## src/rtl/seg7_pkg.sv

```systemverilog
// rtl/seg7_pkg.sv - segment patterns, code constants and FSM state type for the 7-segment receiver
package seg7_pkg;

  // Active-low segment patterns, bit0=A .. bit6=G
  localparam logic [6:0] SEG_0     = 7'b1000000;
  localparam logic [6:0] SEG_1     = 7'b1111001;
  localparam logic [6:0] SEG_2     = 7'b0100100;
  localparam logic [6:0] SEG_3     = 7'b0110000;
  localparam logic [6:0] SEG_4     = 7'b0011001;
  localparam logic [6:0] SEG_5     = 7'b0010010;
  localparam logic [6:0] SEG_6     = 7'b0000010;
  localparam logic [6:0] SEG_7     = 7'b1111000;
  localparam logic [6:0] SEG_8     = 7'b0000000;
  localparam logic [6:0] SEG_9     = 7'b0011000;
  localparam logic [6:0] SEG_BLANK = 7'b1111111;

  localparam logic [3:0] CODE_BLANK   = 4'hF;
  localparam logic [3:0] CODE_INVALID = 4'hE;

  typedef enum logic [1:0] {
    ST_IDLE   = 2'd0,
    ST_TRACK  = 2'd1,
    ST_LOCKED = 2'd2
  } state_t;

endpackage

```

## src/rtl/seg7_pattern_decode.sv

```systemverilog
// rtl/seg7_pattern_decode.sv - combinational segment pattern to 4-bit code lookup
module seg7_pattern_decode
  import seg7_pkg::*;
(
  input  logic [6:0] pattern,
  output logic [3:0] code
);

  // Unknown patterns map to the invalid code so the caller can flag them
  always_comb begin
    case (pattern)
      SEG_0:     code = 4'd0;
      SEG_1:     code = 4'd1;
      SEG_2:     code = 4'd2;
      SEG_3:     code = 4'd3;
      SEG_4:     code = 4'd4;
      SEG_5:     code = 4'd5;
      SEG_6:     code = 4'd6;
      SEG_7:     code = 4'd7;
      SEG_8:     code = 4'd8;
      SEG_9:     code = 4'd9;
      SEG_BLANK: code = CODE_BLANK;
      default:   code = CODE_INVALID;
    endcase
  end

endmodule

```

## src/rtl/seg7_scan_decoder.sv

```systemverilog
// rtl/seg7_scan_decoder.sv - recovers stable digit frames from a multiplexed 7-segment display
module seg7_scan_decoder
  import seg7_pkg::*;
#(
  parameter int NUM_DIGITS     = 4,
  parameter int STABLE_CYCLES  = 16,
  parameter int TIMEOUT_CYCLES = 2**20
) (
  input  logic                    clk,
  input  logic                    rst,
  input  logic [6:0]              seg,
  input  logic [NUM_DIGITS-1:0]   an,
  output logic [4*NUM_DIGITS-1:0] digits,
  output logic                    frame_valid,
  output logic                    digit_err,
  output logic                    ghost_err,
  output logic                    frame_timeout
);

  localparam int CW  = $clog2(STABLE_CYCLES + 1);
  localparam int TW  = $clog2(TIMEOUT_CYCLES);
  localparam int KW  = (NUM_DIGITS > 1) ? $clog2(NUM_DIGITS) : 1;
  localparam int NZW = $clog2(NUM_DIGITS + 1);

  logic [6:0]              seg_s1, seg_s2;
  logic [NUM_DIGITS-1:0]   an_s1, an_s2;
  logic [NZW-1:0]          nzero;
  logic [KW-1:0]           samp_k;
  logic                    samp_digit, samp_ghost;
  logic [3:0]              samp_code;
  state_t                  state;
  logic [CW-1:0]           cnt;
  logic [KW-1:0]           cur_k;
  logic [6:0]              cur_seg;
  logic                    same, restart, wr_en;
  logic [NUM_DIGITS-1:0]   mask, mask_next;
  logic [4*NUM_DIGITS-1:0] shadow, shadow_next;
  logic [TW-1:0]           tcnt;
  logic                    frame_done, tmo_hit;

  // Two-flop synchroniser; idle (all ones) out of reset
  always_ff @(posedge clk) begin
    if (rst) begin
      seg_s1 <= '1;
      seg_s2 <= '1;
      an_s1  <= '1;
      an_s2  <= '1;
    end else begin
      seg_s1 <= seg;
      seg_s2 <= seg_s1;
      an_s1  <= an;
      an_s2  <= an_s1;
    end
  end

  // Classify the anode sample: none low, exactly one low, or several low
  always_comb begin
    nzero  = '0;
    samp_k = '0;
    for (int i = 0; i < NUM_DIGITS; i++) begin
      if (!an_s2[i]) begin
        nzero  = nzero + NZW'(1);
        samp_k = KW'(i);
      end
    end
    samp_digit = (nzero == NZW'(1));
    samp_ghost = (nzero > NZW'(1));
  end

  seg7_pattern_decode u_decode (
    .pattern (seg_s2),
    .code    (samp_code)
  );

  // Tracking decisions, pending mask and shadow update for this cycle
  always_comb begin
    same       = samp_digit && (samp_k == cur_k) && (seg_s2 == cur_seg);
    restart    = (state == ST_IDLE) || !same;
    wr_en      = (state == ST_TRACK) && same && (cnt == CW'(STABLE_CYCLES - 1));
    shadow_next = shadow;
    if (wr_en) shadow_next[{cur_k, 2'b00} +: 4] = samp_code;
    for (int i = 0; i < NUM_DIGITS; i++) begin
      mask_next[i] = mask[i] | (wr_en && (cur_k == KW'(i)));
    end
    frame_done = &mask_next;
    tmo_hit    = (mask != '0) && (tcnt == TW'(TIMEOUT_CYCLES - 1));
  end

  // Per-digit stability FSM: any change of sample re-enters as if from idle
  always_ff @(posedge clk) begin
    if (rst) begin
      state     <= ST_IDLE;
      cnt       <= '0;
      cur_k     <= '0;
      cur_seg   <= '1;
      ghost_err <= 1'b0;
    end else begin
      ghost_err <= 1'b0;
      if (restart) begin
        if (samp_digit) begin
          state   <= ST_TRACK;
          cnt     <= CW'(1);
          cur_k   <= samp_k;
          cur_seg <= seg_s2;
        end else begin
          state     <= ST_IDLE;
          cnt       <= '0;
          ghost_err <= samp_ghost;
        end
      end else if (state == ST_TRACK) begin
        if (cnt != CW'(STABLE_CYCLES)) cnt <= cnt + CW'(1);
        if (wr_en) state <= ST_LOCKED;
      end
    end
  end

  // Frame assembly: completion beats timeout, timeout discards the partial frame
  always_ff @(posedge clk) begin
    if (rst) begin
      mask          <= '0;
      tcnt          <= '0;
      shadow        <= {NUM_DIGITS{CODE_BLANK}};
      digits        <= {NUM_DIGITS{CODE_BLANK}};
      frame_valid   <= 1'b0;
      digit_err     <= 1'b0;
      frame_timeout <= 1'b0;
    end else begin
      digit_err     <= wr_en && (samp_code == CODE_INVALID);
      frame_valid   <= 1'b0;
      frame_timeout <= 1'b0;
      shadow        <= shadow_next;
      if (frame_done) begin
        digits      <= shadow_next;
        frame_valid <= 1'b1;
        mask        <= '0;
        tcnt        <= '0;
      end else if (tmo_hit) begin
        frame_timeout <= 1'b1;
        mask          <= '0;
        tcnt          <= '0;
      end else begin
        mask <= mask_next;
        tcnt <= (mask != '0) ? tcnt + TW'(1) : '0;
      end
    end
  end

endmodule

```

## config.mk

```make
export PLATFORM = asap7
export DESIGN_NAME = seg7_scan_decoder
export DESIGN_NICKNAME = d
export VERILOG_FILES = /design/src/rtl/seg7_pkg.sv /design/src/rtl/seg7_pattern_decode.sv /design/src/rtl/seg7_scan_decoder.sv
export SDC_FILE = /design/constraint.sdc
export NUM_CORES = 1
export LEC_CHECK = 0
export ABC_AREA = 1
export BUFFER_PORTS_ARGS = -buffer_cell BUFx2_ASAP7_75t_R
export CORE_MARGIN = 2.5
export CORE_UTILIZATION = 45
export CORNER = TC
export DETAILED_ROUTE_END_ITERATION = 7
export SETUP_SLACK_MARGIN = 2.0
export SYNTH_ARGS = -nofsm -noshare
export SYNTH_HDL_FRONTEND = slang
export SYNTH_SLANG_ARGS = --single-unit
```

## constraint.sdc

```tcl
# times in ps, capacitances in fF
create_clock -name clk -period 520 [get_ports clk]
set_input_delay 104 -clock clk [delete_from_list [all_inputs] [get_ports clk]]
set_output_delay 104 -clock clk [all_outputs]
set_load 0.5 [all_outputs]
```

## asap7_excerpts/config.mk

```make
# Excerpt of asap7/config.mk
# A value set with ?= is a default, which the design's own settings replace.
export DONT_USE_CELLS          = *x1p*_ASAP7* *xp*_ASAP7*
export DONT_USE_CELLS          += SDF* ICG*
export IO_PLACER_H             ?= M4
export IO_PLACER_V             ?= M5
export MIN_ROUTING_LAYER       ?= M2
export MIN_CLK_ROUTING_LAYER   ?= M4
export MAX_ROUTING_LAYER       ?= M7
```

## asap7_excerpts/tech.lef

```lef
# Excerpt of asap7/lef/asap7_tech_1x_201209.lef
LAYER M2
  TYPE ROUTING ;
  DIRECTION HORIZONTAL ;
  WIDTH 0.018 ;
  PITCH 0.045 0.036 ;
END M2
LAYER M3
  TYPE ROUTING ;
  DIRECTION VERTICAL ;
  PITCH 0.036 ;
  WIDTH 0.018 ;
END M3
LAYER M4
  TYPE ROUTING ;
  DIRECTION HORIZONTAL ;
  PITCH 0.048 ;
  WIDTH 0.024 ;
END M4
LAYER M5
  TYPE ROUTING ;
  DIRECTION VERTICAL ;
  PITCH 0.048 ;
  WIDTH 0.024 ;
END M5
LAYER M6
  TYPE ROUTING ;
  DIRECTION HORIZONTAL ;
  PITCH 0.064 ;
  WIDTH 0.032 ;
END M6
LAYER M7
  TYPE ROUTING ;
  DIRECTION VERTICAL ;
  PITCH 0.064 ;
  WIDTH 0.032 ;
  TYPE ROUTING ;
  DIRECTION VERTICAL ;
END M7
# Excerpt of asap7/lef/asap7sc7p5t_28_R_1x_220121a.lef
SITE asap7sc7p5t
  CLASS CORE ;
  SIZE 0.054 BY 0.270 ;
END asap7sc7p5t
```

## asap7_excerpts/setRC.tcl

```tcl
# Excerpt of asap7/setRC.tcl
# kohm/um and fF/um, for estimates until the routed wires are extracted.
set_layer_rc -layer M2 -resistance 4.62311E-02 -capacitance 1.84542E-01
set_layer_rc -layer M3 -resistance 3.63251E-02 -capacitance 1.53955E-01
set_layer_rc -layer M4 -resistance 2.03083E-02 -capacitance 1.89434E-01
set_layer_rc -layer M5 -resistance 1.93005E-02 -capacitance 1.71593E-01
set_layer_rc -layer M6 -resistance 1.18619E-02 -capacitance 1.76146E-01
set_layer_rc -layer M7 -resistance 1.25311E-02 -capacitance 1.47030E-01
set_wire_rc -signal -resistance 3.23151E-02 -capacitance 1.73323E-01
set_wire_rc -clock -resistance 5.13971E-02 -capacitance 1.44549E-01
```

## asap7_excerpts/cells.lib

```liberty
/* An excerpt, not the whole library; the values are those that the flow read. It holds, for a
   selection of cell families, the type with the most instances after synthesis (run 1). Some cells
   of the worst setup path after layout (run 1) are included. Delay tables are given for some arcs
   of that path. Of an arc's conditions, only those that set its delay on the path are kept. The
   other tables are samples, cut to their first index points. Units and nominal conditions, the same
   in each file, are given once. Everything else is left out. */
/* asap7/lib/NLDM/asap7sc7p5t_AO_RVT_TT_nldm_211120.lib.gz */
library (asap7sc7p5t_AO_RVT_TT_nldm_211120) {
  delay_model : table_lookup;
  capacitive_load_unit (1,ff);
  leakage_power_unit : "1pW";
  time_unit : "1ps";
  voltage_unit : "1V";
  nom_temperature : 25;
  nom_voltage : 0.7;
  operating_conditions (PVT_0P7V_25C) {
    process : 1;
    temperature : 25;
    voltage : 0.7;
  }
  lu_table_template (delay_template_7x7_x1) {
    variable_1 : input_net_transition;
    variable_2 : total_output_net_capacitance;
  }
  cell (AOI21x1_ASAP7_75t_R) {
    area : 0.11664;
    pin (Y) {
      direction : output;
      function : "(!A1 * !B) + (!A2 * !B)";
      max_capacitance : 23.04;
      timing () {
        related_pin : "B";
        timing_sense : negative_unate;
        timing_type : combinational;
        when : "(A1 * !A2)";
        cell_fall (delay_template_7x7_x1) {
          index_1 ("5, 10, 20, 40, 80, 160, 320");
          index_2 ("0.36, 0.72, 1.44, 2.88, 5.76, 11.52, 23.04");
          values ( \
            "5.66255, 6.61559, 8.50153, 12.1318, 19.261, 33.4237, 61.4772", \
            "7.20458, 8.33107, 10.2108, 13.9394, 21.1245, 35.29, 63.1798", \
            "9.29622, 10.8268, 13.32, 17.3159, 24.5138, 38.6495, 66.651", \
            "12.1319, 14.1958, 17.6991, 23.159, 31.7754, 45.9512, 73.7929", \
            "15.9794, 18.7919, 23.5678, 31.1132, 42.687, 60.04, 88.3349", \
            "21.3126, 25.0905, 31.4873, 41.7535, 57.5629, 81.4215, 116.768", \
            "28.3117, 33.3363, 41.7719, 55.6859, 77.2908, 110.072, 158.361" \
          );
        }
      }
    }
    pin (A1) {
      direction : input;
      capacitance : 1.11252;
    }
    pin (A2) {
      direction : input;
      capacitance : 0.963289;
    }
    pin (B) {
      direction : input;
      capacitance : 1.13437;
    }
  }
}
/* asap7/lib/NLDM/asap7sc7p5t_INVBUF_RVT_TT_nldm_220122.lib.gz */
library (asap7sc7p5t_INVBUF_RVT_TT_nldm_211120) {
  cell (INVx1_ASAP7_75t_R) {
    area : 0.04374;
    leakage_power () {
      value : 51.1588;
    }
    pin (Y) {
      direction : output;
      function : "!A";
      max_capacitance : 46.08;
    }
    pin (A) {
      direction : input;
      capacitance : 0.619928;
    }
  }
}
/* asap7/lib/NLDM/asap7sc7p5t_SEQ_RVT_TT_nldm_220123.lib */
library (asap7sc7p5t_SEQ_RVT_TT_nldm_220123) {
  power_lut_template (passive_power_template_7x1) {
    variable_1 : input_transition_time;
  }
  cell (DFFHQNx1_ASAP7_75t_R) {
    area : 0.2916;
    leakage_power () {
      value : 229.737;
    }
    pin (QN) {
      direction : output;
      function : "IQN";
      max_capacitance : 46.08;
    }
    pin (CLK) {
      direction : input;
      capacitance : 0.474736;
      internal_power () {
        when : "(!D * !QN)";
        fall_power (passive_power_template_7x1) {
          index_1 ("5, 10, 20");
          values ( \
            "0.573837, 0.570405, 0.564506" \
          );
        }
      }
    }
    pin (D) {
      direction : input;
      capacitance : 0.558822;
    }
    ff (IQN,IQNN) {
      clocked_on : "CLK";
      next_state : "!D";
    }
  }
}
/* asap7/lib/NLDM/asap7sc7p5t_SIMPLE_RVT_TT_nldm_211120.lib.gz */
library (asap7sc7p5t_SIMPLE_RVT_TT_nldm_211120) {
  lu_table_template (delay_template_7x7_x1) {
    variable_1 : input_net_transition;
    variable_2 : total_output_net_capacitance;
  }
  power_lut_template (power_template_7x7_x1) {
    variable_1 : input_transition_time;
    variable_2 : total_output_net_capacitance;
  }
  cell (NAND3x2_ASAP7_75t_R) {
    area : 0.2916;
    pin (Y) {
      direction : output;
      function : "(!A) + (!B) + (!C)";
      max_capacitance : 92.16;
      timing () {
        related_pin : "B";
        timing_sense : negative_unate;
        timing_type : combinational;
        cell_rise (delay_template_7x7_x1) {
          index_1 ("5, 10, 20, 40, 80, 160, 320");
          index_2 ("1.44, 2.88, 5.76, 11.52, 23.04, 46.08, 92.16");
          values ( \
            "12.5566, 15.6118, 21.5359, 33.1688, 56.2466, 102.274, 194.247", \
            "14.2226, 17.2823, 23.2594, 34.9479, 57.9799, 104.003, 195.996", \
            "17.7702, 20.8976, 26.8154, 38.4774, 61.6238, 107.719, 199.506", \
            "23.8288, 27.7696, 34.2778, 45.954, 69.0456, 115.086, 206.636", \
            "32.7911, 37.8482, 46.7584, 60.8962, 84.2731, 129.578, 221.84", \
            "45.7105, 52.463, 64.6676, 83.5787, 113.244, 160.205, 251.754", \
            "65.3356, 74.6282, 90.7735, 115.779, 157.229, 218.026, 312.83" \
          );
        }
      }
    }
    pin (A) {
      direction : input;
      capacitance : 2.64384;
    }
    pin (B) {
      direction : input;
      capacitance : 2.58437;
    }
    pin (C) {
      direction : input;
      capacitance : 2.38467;
    }
  }
  cell (NOR2x1_ASAP7_75t_R) {
    area : 0.08748;
    leakage_power () {
      value : 82.0628;
    }
    pin (Y) {
      direction : output;
      function : "(!A * !B)";
      max_capacitance : 46.08;
      timing () {
        related_pin : "A";
        timing_sense : negative_unate;
        timing_type : combinational;
        cell_fall (delay_template_7x7_x1) {
          index_1 ("5, 10, 20, 40, 80, 160, 320");
          index_2 ("0.72, 1.44, 2.88, 5.76, 11.52, 23.04, 46.08");
          values ( \
            "8.83461, 11.2902, 16.0554, 25.5098, 44.2262, 81.657, 156.35", \
            "10.4794, 12.9493, 17.715, 27.2421, 45.9406, 83.2895, 157.99", \
            "13.661, 16.4268, 21.2972, 30.6636, 49.3392, 86.7716, 161.498", \
            "18.1092, 21.9899, 28.065, 37.7846, 56.781, 93.8669, 168.34", \
            "24.4864, 29.4085, 37.7984, 50.833, 71.2877, 108.57, 182.611", \
            "33.0952, 39.8485, 51.2644, 69.1063, 96.1583, 137.733, 211.773", \
            "45.3213, 54.3711, 69.6452, 93.8672, 130.264, 186.34, 269.013" \
          );
        }
      }
      internal_power () {
        related_pin : "B";
        rise_power (power_template_7x7_x1) {
          index_1 ("5, 10, 20");
          index_2 ("0.72, 1.44, 2.88");
          values ( \
            "0.228081, 0.232551, 0.235763", \
            "0.22085, 0.227728, 0.229636", \
            "0.215885, 0.21955, 0.223622" \
          );
        }
      }
    }
    pin (A) {
      direction : input;
      capacitance : 1.00136;
    }
    pin (B) {
      direction : input;
      capacitance : 1.01718;
    }
  }
}
```

; ---- Word level (Yosys, flattened, before mapping)
; Cells that the tools add are included.
[classes]
n_addsub = 6
multipliers = 0
div_mod_pow = 0
magnitude_cmp = 1
eq_ne = 21
shift = 2
muxes = 20
bitwise_logic = 6
n_reduce_logical = 27
[ops]
columns = op, count
row1 = one-hot mux 4 bit (11 select lines), 1
row2 = "equality test 7 bit, second input constant", 4
row3 = "equality test 7 x 5 -> 1 bit, second input constant", 3
row4 = "adder 20 x 1 -> 20 bit, second input constant", 1
row5 = "equality test 20 bit, second input constant", 1
row6 = bitwise mux 16 bit, 1
row7 = two-way mux 16 bit, 1
row8 = "variable shift 4 x 6 -> 16 bit, first input constant", 1
row9 = variable part select 4 x 6 -> 16 bit, 1
row10 = two-way mux 5 bit, 3
row11 = "equality test 7 x 6 -> 1 bit, second input constant", 2
row12 = logical AND 1 bit, 10
row13 = two-way mux 2 bit, 5
row14 = "adder 3 x 1 -> 3 bit, second input constant", 3
row15 = two-way mux 3 bit, 3
row16 = "equality test 7 x 2 -> 1 bit, second input constant", 1
row17 = equality test 7 bit, 1
row18 = logical NOT 7 bit, 1
row19 = two-way mux 1 bit, 6
row20 = negator 4 -> 6 bit, 1
row21 = AND reduction 2 bit, 3
row22 = nonzero test 2 bit, 3
row23 = OR reduction 3 bit, 2
row24 = "adder 5 x 1 -> 5 bit, second input constant", 1
row25 = 17 further kinds, 24
[totals]
register_bits = 98
latch_bits = 0
ramBits = 0
mem_bits_ro = 0
in_bits = 13
output_inout_bits = 20
elab_cells = 99
n_memories = 0

; ---- Longest topological paths before layout
; Gate-level depths: netlist (run 1).
[depth]
word_depth = 16
mapped_depth = 14
mapped_depth_nobuf = 12

; ---- Hierarchy
; From an unflattened synthesis (run 1), not the netlist that was laid out.
[hier_totals]
hier_cells = 597
hier_area_um2 = 81.006
[by_module_without_submodules]
columns = module, n_inst, cells_each, area_each_um2, seq_area_each_um2
row1 = seg7_scan_decoder, 1, 536, 74.489, 28.577
row2 = seg7_pattern_decode, 1, 61, 6.517, 0.000

; ---- Worst setup path after synthesis (run 1)
; No wires, ideal clock.
[synth_path]
kind = reg2reg
startpoint = register an_s2[2]
endpoint = register digits[12]
setup_time_ps = 20.0
arrival_ps = 366.8
required_time_ps = 500.0
setup_slack_ps = 133.2
path_stages_with_launch = 14
n_path_buf = 1
period_less_slack_ps = 386.8
path_cell_list = DFFHQNx1 -> NOR2x1 -> INVx3 -> AOI21x1 -> AOI22x1 -> INVx4 -> NAND3x2 -> OAI21x1 -> NAND2x1 -> NOR2x2 -> INVx4 -> BUFx6f -> NOR2x1 -> NOR2x2
[synth_between]
elab_chain_cells = 11
elab_cells_between_ends = 21
classes_between = add/sub (1) / eq/ne (2) / mux (5) / bitwise (4) / reduce/logical (9)
[synth_rtl]
columns = item, line_no
row1 = start: declaration, seg7_scan_decoder.sv:26  ; logic [NUM_DIGITS-1:0] an_s1, an_s2;
row2 = start signal: assignment, seg7_scan_decoder.sv:52  ; an_s2 <= an_s1;
row3 = two-way mux 3 bit, seg7_scan_decoder.sv:61  ; if (!an_s2[i]) begin
row4 = adder 3 x 1 -> 3 bit, seg7_scan_decoder.sv:62  ; nzero = nzero + NZW'(1);
row5 = two-way mux 3 bit, seg7_scan_decoder.sv:61
row6 = equality test 3 x 1 -> 1 bit, seg7_scan_decoder.sv:66  ; samp_digit = (nzero == NZW'(1));
row7 = logical AND 1 bit (*) (2 in a row), seg7_scan_decoder.sv:77  ; same = samp_digit && (samp_k == cur_k) && (seg_s2 == cur_seg);
row8 = logical AND 1 bit (*) (2 in a row), seg7_scan_decoder.sv:79  ; wr_en = (state == ST_TRACK) && same && (cnt == CW'(STABLE_CYCLES - 1));
row9 = logical AND 1 bit, seg7_scan_decoder.sv:83  ; mask_next[i] = mask[i] | (wr_en && (cur_k == KW'(i)));
row10 = bitwise OR 1 bit, seg7_scan_decoder.sv:83
row11 = AND reduction 4 bit, seg7_scan_decoder.sv:85  ; frame_done = &mask_next;
row12 = end signal: assignment, seg7_scan_decoder.sv:123  ; digits <= {NUM_DIGITS{CODE_BLANK}};
row13 = end signal: assignment, seg7_scan_decoder.sv:133  ; digits <= shadow_next;
row14 = end: declaration, seg7_scan_decoder.sv:13  ; output logic [4*NUM_DIGITS-1:0] digits,
; Every way passes the cells marked *; elsewhere a longest branch is shown, timed or not.
; A chain may end at the register's enable or synchronous reset.

; ---- Final worst setup path (run 1)
[layout_path]
startpoint = register an_s2[2]
endpoint = register digits[10]
; The elaborated chain is that of the path after synthesis.

; ---- Cells and area after synthesis (run 1), for the excerpt's cell types
[synth_cell_usage]
columns = cell, count, area_um2
row1 = DFFHQNx1, 98, 28.577
row2 = INVx1, 77, 3.368
row3 = NOR2x1, 65, 5.686
row4 = AOI21x1, 23, 2.683
row5 = NAND3x2, 1, 0.292
row6 = other types (28), 272, 30.866
row7 = total, 536, 71.471

; ---- Worst setup path after layout (run 1), arc by arc
; Loads are pin plus wire capacitance. Wire resistance can move a delay away from a plain table lookup.
[layout_launch]
kind = reg2reg
launch_clock_arrival_ps = 65.0
[layout_path_arcs]
columns = cell, arc, edges, wire_delay_in_ps, in_slew_ps, load_cap_fF, cell_delay_ps
row1 = DFFHQNx1, CLK -> QN, rise -> rise, 0.0, 26.3, 4.13, 72.0
row2 = NOR2x1, A -> Y, rise -> fall, 0.1, 48.9, 4.04, 34.2
row3 = INVx3, A -> Y, fall -> rise, 0.4, 40.4, 3.40, 18.2
row4 = AOI21x1, B -> Y, rise -> fall, 0.2, 20.9, 2.76, 17.1
row5 = AOI22x1, A1 -> Y, fall -> rise, 0.3, 26.8, 3.65, 30.5
row6 = INVx4, A -> Y, rise -> fall, 0.2, 43.2, 5.87, 17.7
row7 = NAND3x2, B -> Y, fall -> rise, 0.6, 20.6, 11.28, 37.5
row8 = OAI21x1, A2 -> Y, rise -> fall, 1.8, 64.7, 1.63, 20.7
row9 = NAND2x1, A -> Y, fall -> rise, 0.1, 23.3, 9.28, 50.8
row10 = NOR2x2, A -> Y, rise -> fall, 0.6, 91.8, 7.14, 42.8
row11 = INVx4, A -> Y, fall -> rise, 0.5, 47.6, 13.53, 30.3
row12 = NOR2x1, B -> Y, rise -> fall, 3.9, 44.5, 2.05, 23.1
row13 = NOR2x2, A -> Y, fall -> rise, 0.2, 25.1, 0.59, 12.1
[layout_path_end]
arrival_ps = 480.9
required_time_ps = 573.1
setup_slack_ps = 92.2

==> results of run 1 <==
[synthesized netlist by cell type (all sizes together)]
cell type	number	share of area (%)
DFFHQN	98	40
INV	83	5.3
NOR2	76	10
NAND2	59	7.3
OAI21	33	5.4
NOR3	28	6.3
AOI21	23	3.8
BUF	19	2.8
OR2	16	2.0
AND3	15	1.8
NAND3	13	3.1
XOR2	13	3.0
OA21	12	1.7
AO21	11	1.3
XNOR2	11	2.5
AND2	9	1.1
OR3	7	0.86
AND4	5	0.73
OR4	3	0.43
AOI22	2	0.41
[power breakdown]
group,switching [mW],internal (mW),total [mW]
registers,0.00513,0.226,0.232
clock network,0.0697,0.0436,0.113
logic,0.0273,0.0173,0.0446
total,0.102,0.287,0.390
[layout make-up]
type	count	share of cell area (%)
clock buffer	13	1.70
clock inverter	2	0.191
inverter	83	4.99
multi-input combinational	336	48.6
sequential	98	37.5
tap	90	3.44
timing repair buffer	36	3.52
[registers in the layout, indices dropped and copies added, names as in the netlist, 4 cells and up]
| signal | count |
|---|---|
| seg_s1 | 7 |
| an_s2 | 4 |
| cur_seg | 7 |
| tcnt | 20 |
| shadow | 16 |
| seg_s2 | 7 |
| digits | 16 |
| an_s1 | 4 |
| cnt | 5 |
| mask | 4 |
[layer usage]
metal	track usage (%)	vias to the layer above
M7	0	-
M6	0	0
M5	1.62	0
M4	1.55	26
M3	7.78	98
M2	9.60	2012
M1	-	1722
[cells by family after synthesis]
group | synth area share (%)
buf+inv | 8.16
xor+xnor | 5.45
simple gates | 33.8
compound gates | 12.6
flops | 40.0
[worst max-delay path by stage]
stage	startpoint	end	cells after the start
3_5_place_dp	an_s2[2]	digits[10]	12
2_1_floorplan	an_s2[2]	digits[12]	13
6_report	an_s2[2]	digits[10]	12
4_1_cts	an_s2[2]	digits[10]	12
3_3_place_gp	an_s2[2]	digits[10]	12
5_1_grt	an_s2[2]	digits[14]	12
==> flow_metrics.env, run 1 <==
export IMPL_min_path_cells=1
export IMPL_initial_core_util_pct=47.0
export IMPL_hold_start="an_s1[3]"
export IMPL_cts_buffer_depth=2
export IMPL_syn_to_final_growth_pct=6.61
export IMPL_powerDensity_nw_per_um2=5110
export IMPL_fin_crit_sh_pct=82.3
export IMPL_nets=577
export IMPL_syn_nets=549
export IMPL_p_leak_nw=63.6
export IMPL_final_common_cell="DFFHQNx1"
export IMPL_critPathMaxStageDelay_ps=72
export IMPL_crit_family="simple AND/OR/NAND/NOR gates"
export IMPL_drcViolationCount=0
export IMPL_cp_max_fo=12
export IMPL_ys_ff_latch=98
export IMPL_setup_ws_ps=92.2
export IMPL_fin_area_um2=76.2
export IMPL_crit_slowest_cell="DFFHQNx1"
export IMPL_final_cell_mix="DFFHQNx1, INVx1, NOR2x1, NAND2x1, BUFx2"
export IMPL_io_buffers=32
export IMPL_ys_seq_area_share_pct=40.0
export IMPL_peakVddDrop_v=0.00129
export IMPL_rows=45
export IMPL_routedLengthm2_um=449
export IMPL_cp_arrival_ps=481
export IMPL_grt_pass1_wl_mm=1.71
export IMPL_drt_pre_antenna_iters=3
export IMPL_clk_pin_slew_ps=26
export IMPL_io_pins=33
export IMPL_clk_latency_ps=66
export IMPL_dp_cells=643
export IMPL_cts_sinks=98
export IMPL_maxSlewHeadroom_pct=40.8
export IMPL_final_util_pct=50.1
export IMPL_seq_area_um2=28.6
export IMPL_numCtsBuffers=9
export IMPL_drv_cap=0
export IMPL_routed_wl_um=996
export IMPL_dpl_hpwl_um=761
export IMPL_place_area_um2=74.8
export IMPL_cts_hold_buf=0
export IMPL_hold_viol_final=0
export IMPL_status="finished clean"
export IMPL_yosys_warnings=1
export IMPL_cts_tree="built"
export IMPL_end_kind="flop"
export IMPL_whs_ps=43.6
export IMPL_total_power_mw=0.390
export IMPL_setup_violations=0
export IMPL_ys_types=33
export IMPL_fp_dieH_um=17.6
export IMPL_start_kind="flop"
export IMPL_grt_pass1_vias=3785
export IMPL_top_layer="M5"
export IMPL_finalMaxSlewViolations=0
export IMPL_n_antenna_cell=0
export IMPL_crit_buf_inv=3
export IMPL_netlist_area_um2=71.5
export IMPL_hold_path_end="an_s2[3]"
export IMPL_wl_m4_um=60
export IMPL_cp_required_ps=573
export IMPL_viasPerCell=5.86
export IMPL_dr_wl_m3_um=458
export IMPL_overflow=0
export IMPL_grt_usage_pct=4.21
export IMPL_rr_endpoint="digits[10]"
export IMPL_finalCriticalPeriod_ps=428
export IMPL_syn_inst=536
export IMPL_ant_nets=0
export IMPL_worstReg2RegStart="an_s2[2]"
export IMPL_drt_iter0_drc=82
export IMPL_instances_no_fill=658
export IMPL_cts_setup_buffers=0
export IMPL_crit_type="reg2reg"
export IMPL_dp_slack_ps=91.8
export IMPL_cts_resized=0
export IMPL_cts_root_buf="BUFx4"
export IMPL_tightest_slew_ps=189
export IMPL_crit_chain="NOR2x1 > INVx3 > AOI21x1 > AOI22x1 > INVx4 > NAND3x2 > OAI21x1 > NAND2x1 > NOR2x2 > INVx4 > NOR2x1 > NOR2x2"
export IMPL_place_congestion=0.536
export IMPL_n_fill_cell=780
export IMPL_reg2reg_depth=12
export IMPL_h_tree_depth=3
export IMPL_syn_area_per_cell_um2=0.133
export IMPL_dieWidth_um=17.6
export IMPL_die_area_um2=310
export IMPL_multiInputGateArea_um2=37.1
export IMPL_fin_setup_tns_ps=0
export IMPL_grt_max_degree=35
export IMPL_rsz0062_at_grt="false"
export IMPL_drive_above_1_share_pct=22.7
export IMPL_route_detailed_wl_per_inst_um=1.51
export IMPL_finalClockSkew_ps=4.67
export IMPL_vias=3858
export IMPL_regToRegSetupSlack_ps=92
export IMPL_fp_coreArea_um2=152
export IMPL_hp_class="reg2reg"
export IMPL_fmax_mhz=2340
(Power assumes the default switching activity.)
==> inputs of run 2 (changes only) <==
clock period = 435 ps   (was 520 ps; I/O delays follow)
==> flow_metrics.env, run 2 (same netlist as run 1, synthesis figures left out) <==
export IMPL_initial_core_util_pct=47.0
export IMPL_fin_setup_tns_ps=0
export IMPL_fp_coreArea_um2=152
export IMPL_crit_type="reg2reg"
export IMPL_cp_num_cells=11
export IMPL_rows=45
export IMPL_overflow=0
export IMPL_final_common_cell="DFFHQNx1"
export IMPL_rr_endpoint="tcnt[3]"
export IMPL_crit_chain="NOR2x1 > NAND2x1 > NOR3x1 > NAND3x1 > NOR2x1 > NAND3x1 > NOR2x1 > NAND3x1 > OAI21x1 > BUFx6f > NOR3x1"
export IMPL_fin_crit_sh_pct=93.8
export IMPL_numCtsBuffers=9
export IMPL_worstReg2RegStart="tcnt[0]"
export IMPL_regMostFlops="tcnt"
export IMPL_dieWidth_um=17.6
export IMPL_final_cell_mix="DFFHQNx1, INVx1, NOR2x1, NAND2x1, OAI21x1"
export IMPL_nets=587
export IMPL_crit_end="tcnt[3]"
export IMPL_io_buffers=32
export IMPL_cts_tree="built"
export IMPL_h_tree_depth=3
export IMPL_cts_buffer_depth=2
export IMPL_finalClockSkew_ps=4.53
export IMPL_critPathMaxStageDelay_ps=66
export IMPL_syn_to_final_growth_pct=8.45
export IMPL_start_kind="flop"
export IMPL_reg_top3="tcnt (20), digits (16), shadow (16)"
export IMPL_grt_pass1_vias=3873
export IMPL_cp_arrival_ps=459
export IMPL_routed_wl_mm=1.03
export IMPL_final_util_pct=50.9
export IMPL_largest_register_ffs=20
export IMPL_status="finished clean"
export IMPL_place_congestion=0.546
export IMPL_cts_setup_buffers=0
export IMPL_vias=3892
export IMPL_finalCriticalPeriod_ps=408
export IMPL_cts_resized=0
export IMPL_end_kind="flop"
export IMPL_clk_pin_slew_ps=29
export IMPL_p_leak_nw=65.6
export IMPL_die_area_um2=310
export IMPL_drt_pre_antenna_iters=2
export IMPL_dpl_hpwl_um=796
export IMPL_cts_hold_buf=0
export IMPL_n_antenna_cell=0
export IMPL_setup_violations=0
export IMPL_grt_usage_pct=4.28
export IMPL_crit_start="tcnt[0]"
export IMPL_tightest_slew_ps=258
export IMPL_route_detailed_wl_per_inst_um=1.54
export IMPL_clk_latency_ps=67
export IMPL_fmax_mhz=2450
export IMPL_hp_class="in2reg"
export IMPL_reg2reg_depth=11
export IMPL_drt_iter0_drc=52
export IMPL_drv_cap=0
export IMPL_drcViolationCount=0
export IMPL_crit_family="simple AND/OR/NAND/NOR gates"
export IMPL_regToRegSetupSlack_ps=27
export IMPL_grt_max_degree=35
export IMPL_cp_max_fo=20
export IMPL_finalMaxSlewViolations=0
export IMPL_ant_nets=0
export IMPL_crit_slowest_cell="DFFHQNx1"
export IMPL_maxSlewHeadroom_pct=19.2
export IMPL_peakVddDrop_v=0.00182
export IMPL_grt_pass1_wl_mm=1.73
export IMPL_hold_viol_final=0
export IMPL_hold_start="an[0]"
export IMPL_viasPerCell=5.83
export IMPL_cts_root_buf="BUFx4"
export IMPL_crit_buf_inv=1
export IMPL_io_pins=33
export IMPL_fp_dieH_um=17.6
export IMPL_cts_sinks=98
export IMPL_rsz0062_at_grt="false"
export IMPL_cp_required_ps=486
export IMPL_powerDensity_nw_per_um2=6110
export IMPL_drive_above_1_share_pct=24.0
-- run 2: layout make-up --
type	instances	area [um^2]
fill	794	74.7
multi-input combinational	336	37.1
sequential	98	28.6
inverter	83	3.81
timing repair buffer	46	3.73
tap	90	2.62
clock buffer	10	1.04
clock inverter	5	0.671
-- run 2: worst reg2reg max path, stage delays in order (launching register included) --
cell and delay (ps):
DFFHQNx1 66, NOR2x1 26, NAND2x1 34, NOR3x1 34, NAND3x1 29, NOR2x1 34
NAND3x1 36, NOR2x1 25, NAND3x1 29, OAI21x1 20, BUFx6f 33, NOR3x1 26
-- run 2: power by group --
part           switching [mW]  internal (mW)  leakage [nW]
logic                  0.0354         0.0227          42.5
clock network          0.0924         0.0483          1.76
registers             0.00443          0.271          21.3
total                   0.132          0.342          65.6
-- run 2: worst min path at each step --
stage	end	slack, ps	cells past startpoint
global placement	seg_s2[4]	46	1
CTS	an_s1[1]	36	2
finish	an_s1[0]	38	2
global route	seg_s1[6]	32	2
floorplan	an_s2[0]	46	1
detailed placement	seg_s2[5]	46	1
-- run 2: through the flow --
| step | hold WS (ps) | cell area [um^2] | setup WS (ps) | cells | power, mW |
|---|---|---|---|---|---|
| floorplan | 45.7 | 71.5 | 48.2 | 536 | 0.337 |
| global placement | 45.9 | 75.8 | 38.5 | 653 | 0.345 |
| detailed placement | 45.9 | 75.8 | 34.1 | 653 | 0.345 |
| CTS | 35.8 | 77.5 | 26.4 | 668 | 0.478 |
| global route | 31.9 | 77.5 | 4.90 | 668 | 0.489 |
| finish | 37.9 | 77.5 | 27.0 | 668 | 0.474 |
-- run 2: metal layers --
metal	wire length [um]	GRT usage (%)	vias to the layer above
M1	-	-	1741
M2	455	9.09	2042
M3	501	8.71	80
M4	49	1.43	29
M5	26	1.51	0
M6	0	0	0
M7	0	0	-
==> inputs of run 3 (changes only) <==
ABC_AREA = unset   (was 1)
CAP_MARGIN = 20   (was unset)
PLACE_DENSITY = 0.68   (was unset)
==> flow_metrics.env, run 3 <==
export IMPL_status="finished clean"
export IMPL_netlist_area_um2=63.3
export IMPL_drt_iter0_drc=189
export IMPL_h_tree_depth=3
export IMPL_drive_above_1_share_pct=33.5
export IMPL_route_detailed_wl_per_inst_um=1.64
export IMPL_tightest_slew_ps=199
export IMPL_maxSlewHeadroom_pct=37.8
export IMPL_cts_tree="built"
export IMPL_powerDensity_nw_per_um2=6570
export IMPL_total_power_mw=0.464
export IMPL_initial_core_util_pct=46.3
export IMPL_grt_pass1_vias=3454
export IMPL_io_buffers=32
export IMPL_syn_to_final_growth_pct=11.5
export IMPL_clk_pin_slew_ps=27
export IMPL_p_int_mw=0.357
export IMPL_power_switching_mw=0.107
export IMPL_routedLengthm2_um=422
export IMPL_cp_required_ps=498
export IMPL_synth_top_area_share_pct=45.1
export IMPL_fin_setup_tns_ps=0
export IMPL_reg_top3="tcnt (20), digits (16), shadow (16)"
export IMPL_final_common_cell="DFFHQNx1"
export IMPL_finalCriticalPeriod_ps=418
export IMPL_p_leak_nw=67.8
export IMPL_instances_no_fill=602
export IMPL_crit_type="reg2reg"
export IMPL_cp_arrival_ps=481
export IMPL_dpl_hpwl_um=719
export IMPL_viasPerCell=6.40
export IMPL_wl_m4_um=67
export IMPL_setup_violations=0
export IMPL_ys_types=33
export IMPL_syn_nets=479
export IMPL_cts_sinks=98
export IMPL_p_comb_share_pct=7.9
export IMPL_ys_ff_latch=98
export IMPL_yosysTopAreaCell="DFFHQNx1"
export IMPL_die_area_um2=284
export IMPL_syn_inst=466
export IMPL_fp_coreArea_um2=137
export IMPL_synth_most_common_cell="DFFHQNx1"
export IMPL_grt_max_degree=44
export IMPL_rsz0062_at_grt="false"
export IMPL_ant_nets=0
export IMPL_crit_start="an_s2[2]"
export IMPL_cts_buffer_depth=2
export IMPL_hold_viol_final=0
export IMPL_async_reset_ff_share_pct=0
export IMPL_yosys_warnings=1
export IMPL_numCtsBuffers=9
export IMPL_routed_wl_um=986
export IMPL_vias=3853
export IMPL_dp_cells=582
export IMPL_rows=43
export IMPL_fin_crit_sh_pct=96.1
export IMPL_overflow=0
export IMPL_worstReg2RegStart="an_s2[2]"
export IMPL_fin_area_um2=70.6
export IMPL_largest_register_ffs=20
export IMPL_synth_top_flop_cell="DFFHQNx1"
export IMPL_nets=526
export IMPL_syn_area_per_cell_um2=0.136
export IMPL_cts_root_buf="BUFx4"
export IMPL_dp_slack_ps=15.9
export IMPL_place_area_um2=68.2
export IMPL_setup_ws_ps=17.1
export IMPL_peakVddDrop_v=0.00265
export IMPL_fp_dieH_um=16.9
export IMPL_drv_cap=0
export IMPL_ys_seq_area_share_pct=45.1
export IMPL_switching_share_pct=23.1
export IMPL_grt_pass1_wl_mm=1.63
export IMPL_final_cell_mix="DFFHQNx1, NAND2x1, INVx1, AO21x1, BUFx2"
export IMPL_fmax_mhz=2390
export IMPL_pwr_share_clk_pct=33.4
export IMPL_n_antenna_cell=0
export IMPL_n_fill_cell=684
export IMPL_ys_top_cells_by_area="DFFHQNx1, NAND2x1, AO21x1"
export IMPL_start_kind="flop"
export IMPL_seqPwrFrac_pct=58.8
export IMPL_dr_wl_m3_um=468
export IMPL_finalMaxSlewViolations=0
export IMPL_hp_class="in2reg"
export IMPL_regMostFlops="tcnt"
export IMPL_clk_latency_ps=66
export IMPL_grt_usage_pct=4.36
export IMPL_cp_max_fo=20
export IMPL_place_congestion=0.532
export IMPL_drcViolationCount=0
export IMPL_synthTopCellsByCount="DFFHQNx1, NAND2x1, INVx1"
export IMPL_final_util_pct=51.7
export IMPL_finalClockSkew_ps=4.32
export IMPL_drt_pre_antenna_iters=2
export IMPL_io_pins=33
export IMPL_dieWidth_um=16.9
export IMPL_cts_hold_buf=0
export IMPL_seq_area_um2=28.6
export IMPL_whs_ps=39.5
export IMPL_end_kind="flop"
export IMPL_hold_start="seg[6]"
export IMPL_multiInputGateArea_um2=31.0
[run 3: changes by cell type after synthesis, sizes merged, moves of 7 or more]
| cell | change |
|---|---|
| AND2 | +8 |
| OR4 | +10 |
| AOI21 | -15 |
| OR2 | +15 |
| NOR2 | -67 |
| INV | -42 |
| OR5 | +7 |
| NAND2 | +11 |
| OR3 | +9 |
| NAND3 | -12 |
| OAI21 | -25 |
| NOR3 | -27 |
| AO21 | +27 |
[run 3: final cells by class]
class | count | share of cell area (%)
sequential | 98 | 40.5
multi-input combinational | 303 | 43.9
inverter | 41 | 2.54
clock inverter | 1 | 0.103
clock buffer | 13 | 2.35
timing repair buffer | 60 | 7.06
tap | 86 | 3.55
[run 3: worst max-delay path, cell delays in order (launching register included)]
cell and delay (ps):
DFFHQNx2 79, XNOR2x1 28, OR3x1 29, OA211x2 43, OR5x1 59, OR4x1 48
AOI22x1 30, AOI211x1 24, BUFx5 41, AND2x4 27
[run 3: power by group through the flow]
stage	combinational (mW)	sequential (mW)	clock (mW)
after floorplan	0.0308	0.283	0
after global placement	0.0362	0.284	0
after detailed placement	0.0365	0.284	0
after CTS	0.0366	0.273	0.157
after global routing	0.0386	0.273	0.165
final	0.0366	0.273	0.155
[run 3: per-layer routing]
layer	global-route usage (%)	up-vias	part of all wire [%]
M2	9.71	2060	43
M3	8.15	129	47
M6	0	0	0
M4	1.99	24	6.8
M7	0	-	0
M5	1.41	0	2.7
M1	-	1640	-
[run 3: cells by family (layout without fill, tap and decap cells)]
group | Yosys count | in the layout | synth area share (%)
simple gates | 195 | 195 | 28.9
flops | 98 | 98 | 45.1
compound gates | 87 | 87 | 14.7
buf+inv | 65 | 115 | 5.99
xor+xnor | 20 | 20 | 5.09
fa+ha+maj | 1 | 1 | 0.207
[run 3: final timing paths]
kind / endpoint / slack [ps] / cells past startpoint
max: tcnt[3] / 17 / 9
max reg2reg: tcnt[3] / 17 / 9
min reg2reg: an_s2[2] / 43 / 1
min: seg_s1[6] / 40 / 2
[run 3: timing repair]
item / in CTS / in global routing
endpoints found under the setup margin: 0 / 22
setup buffers: 0 / 6
resized for setup: 0 / 3
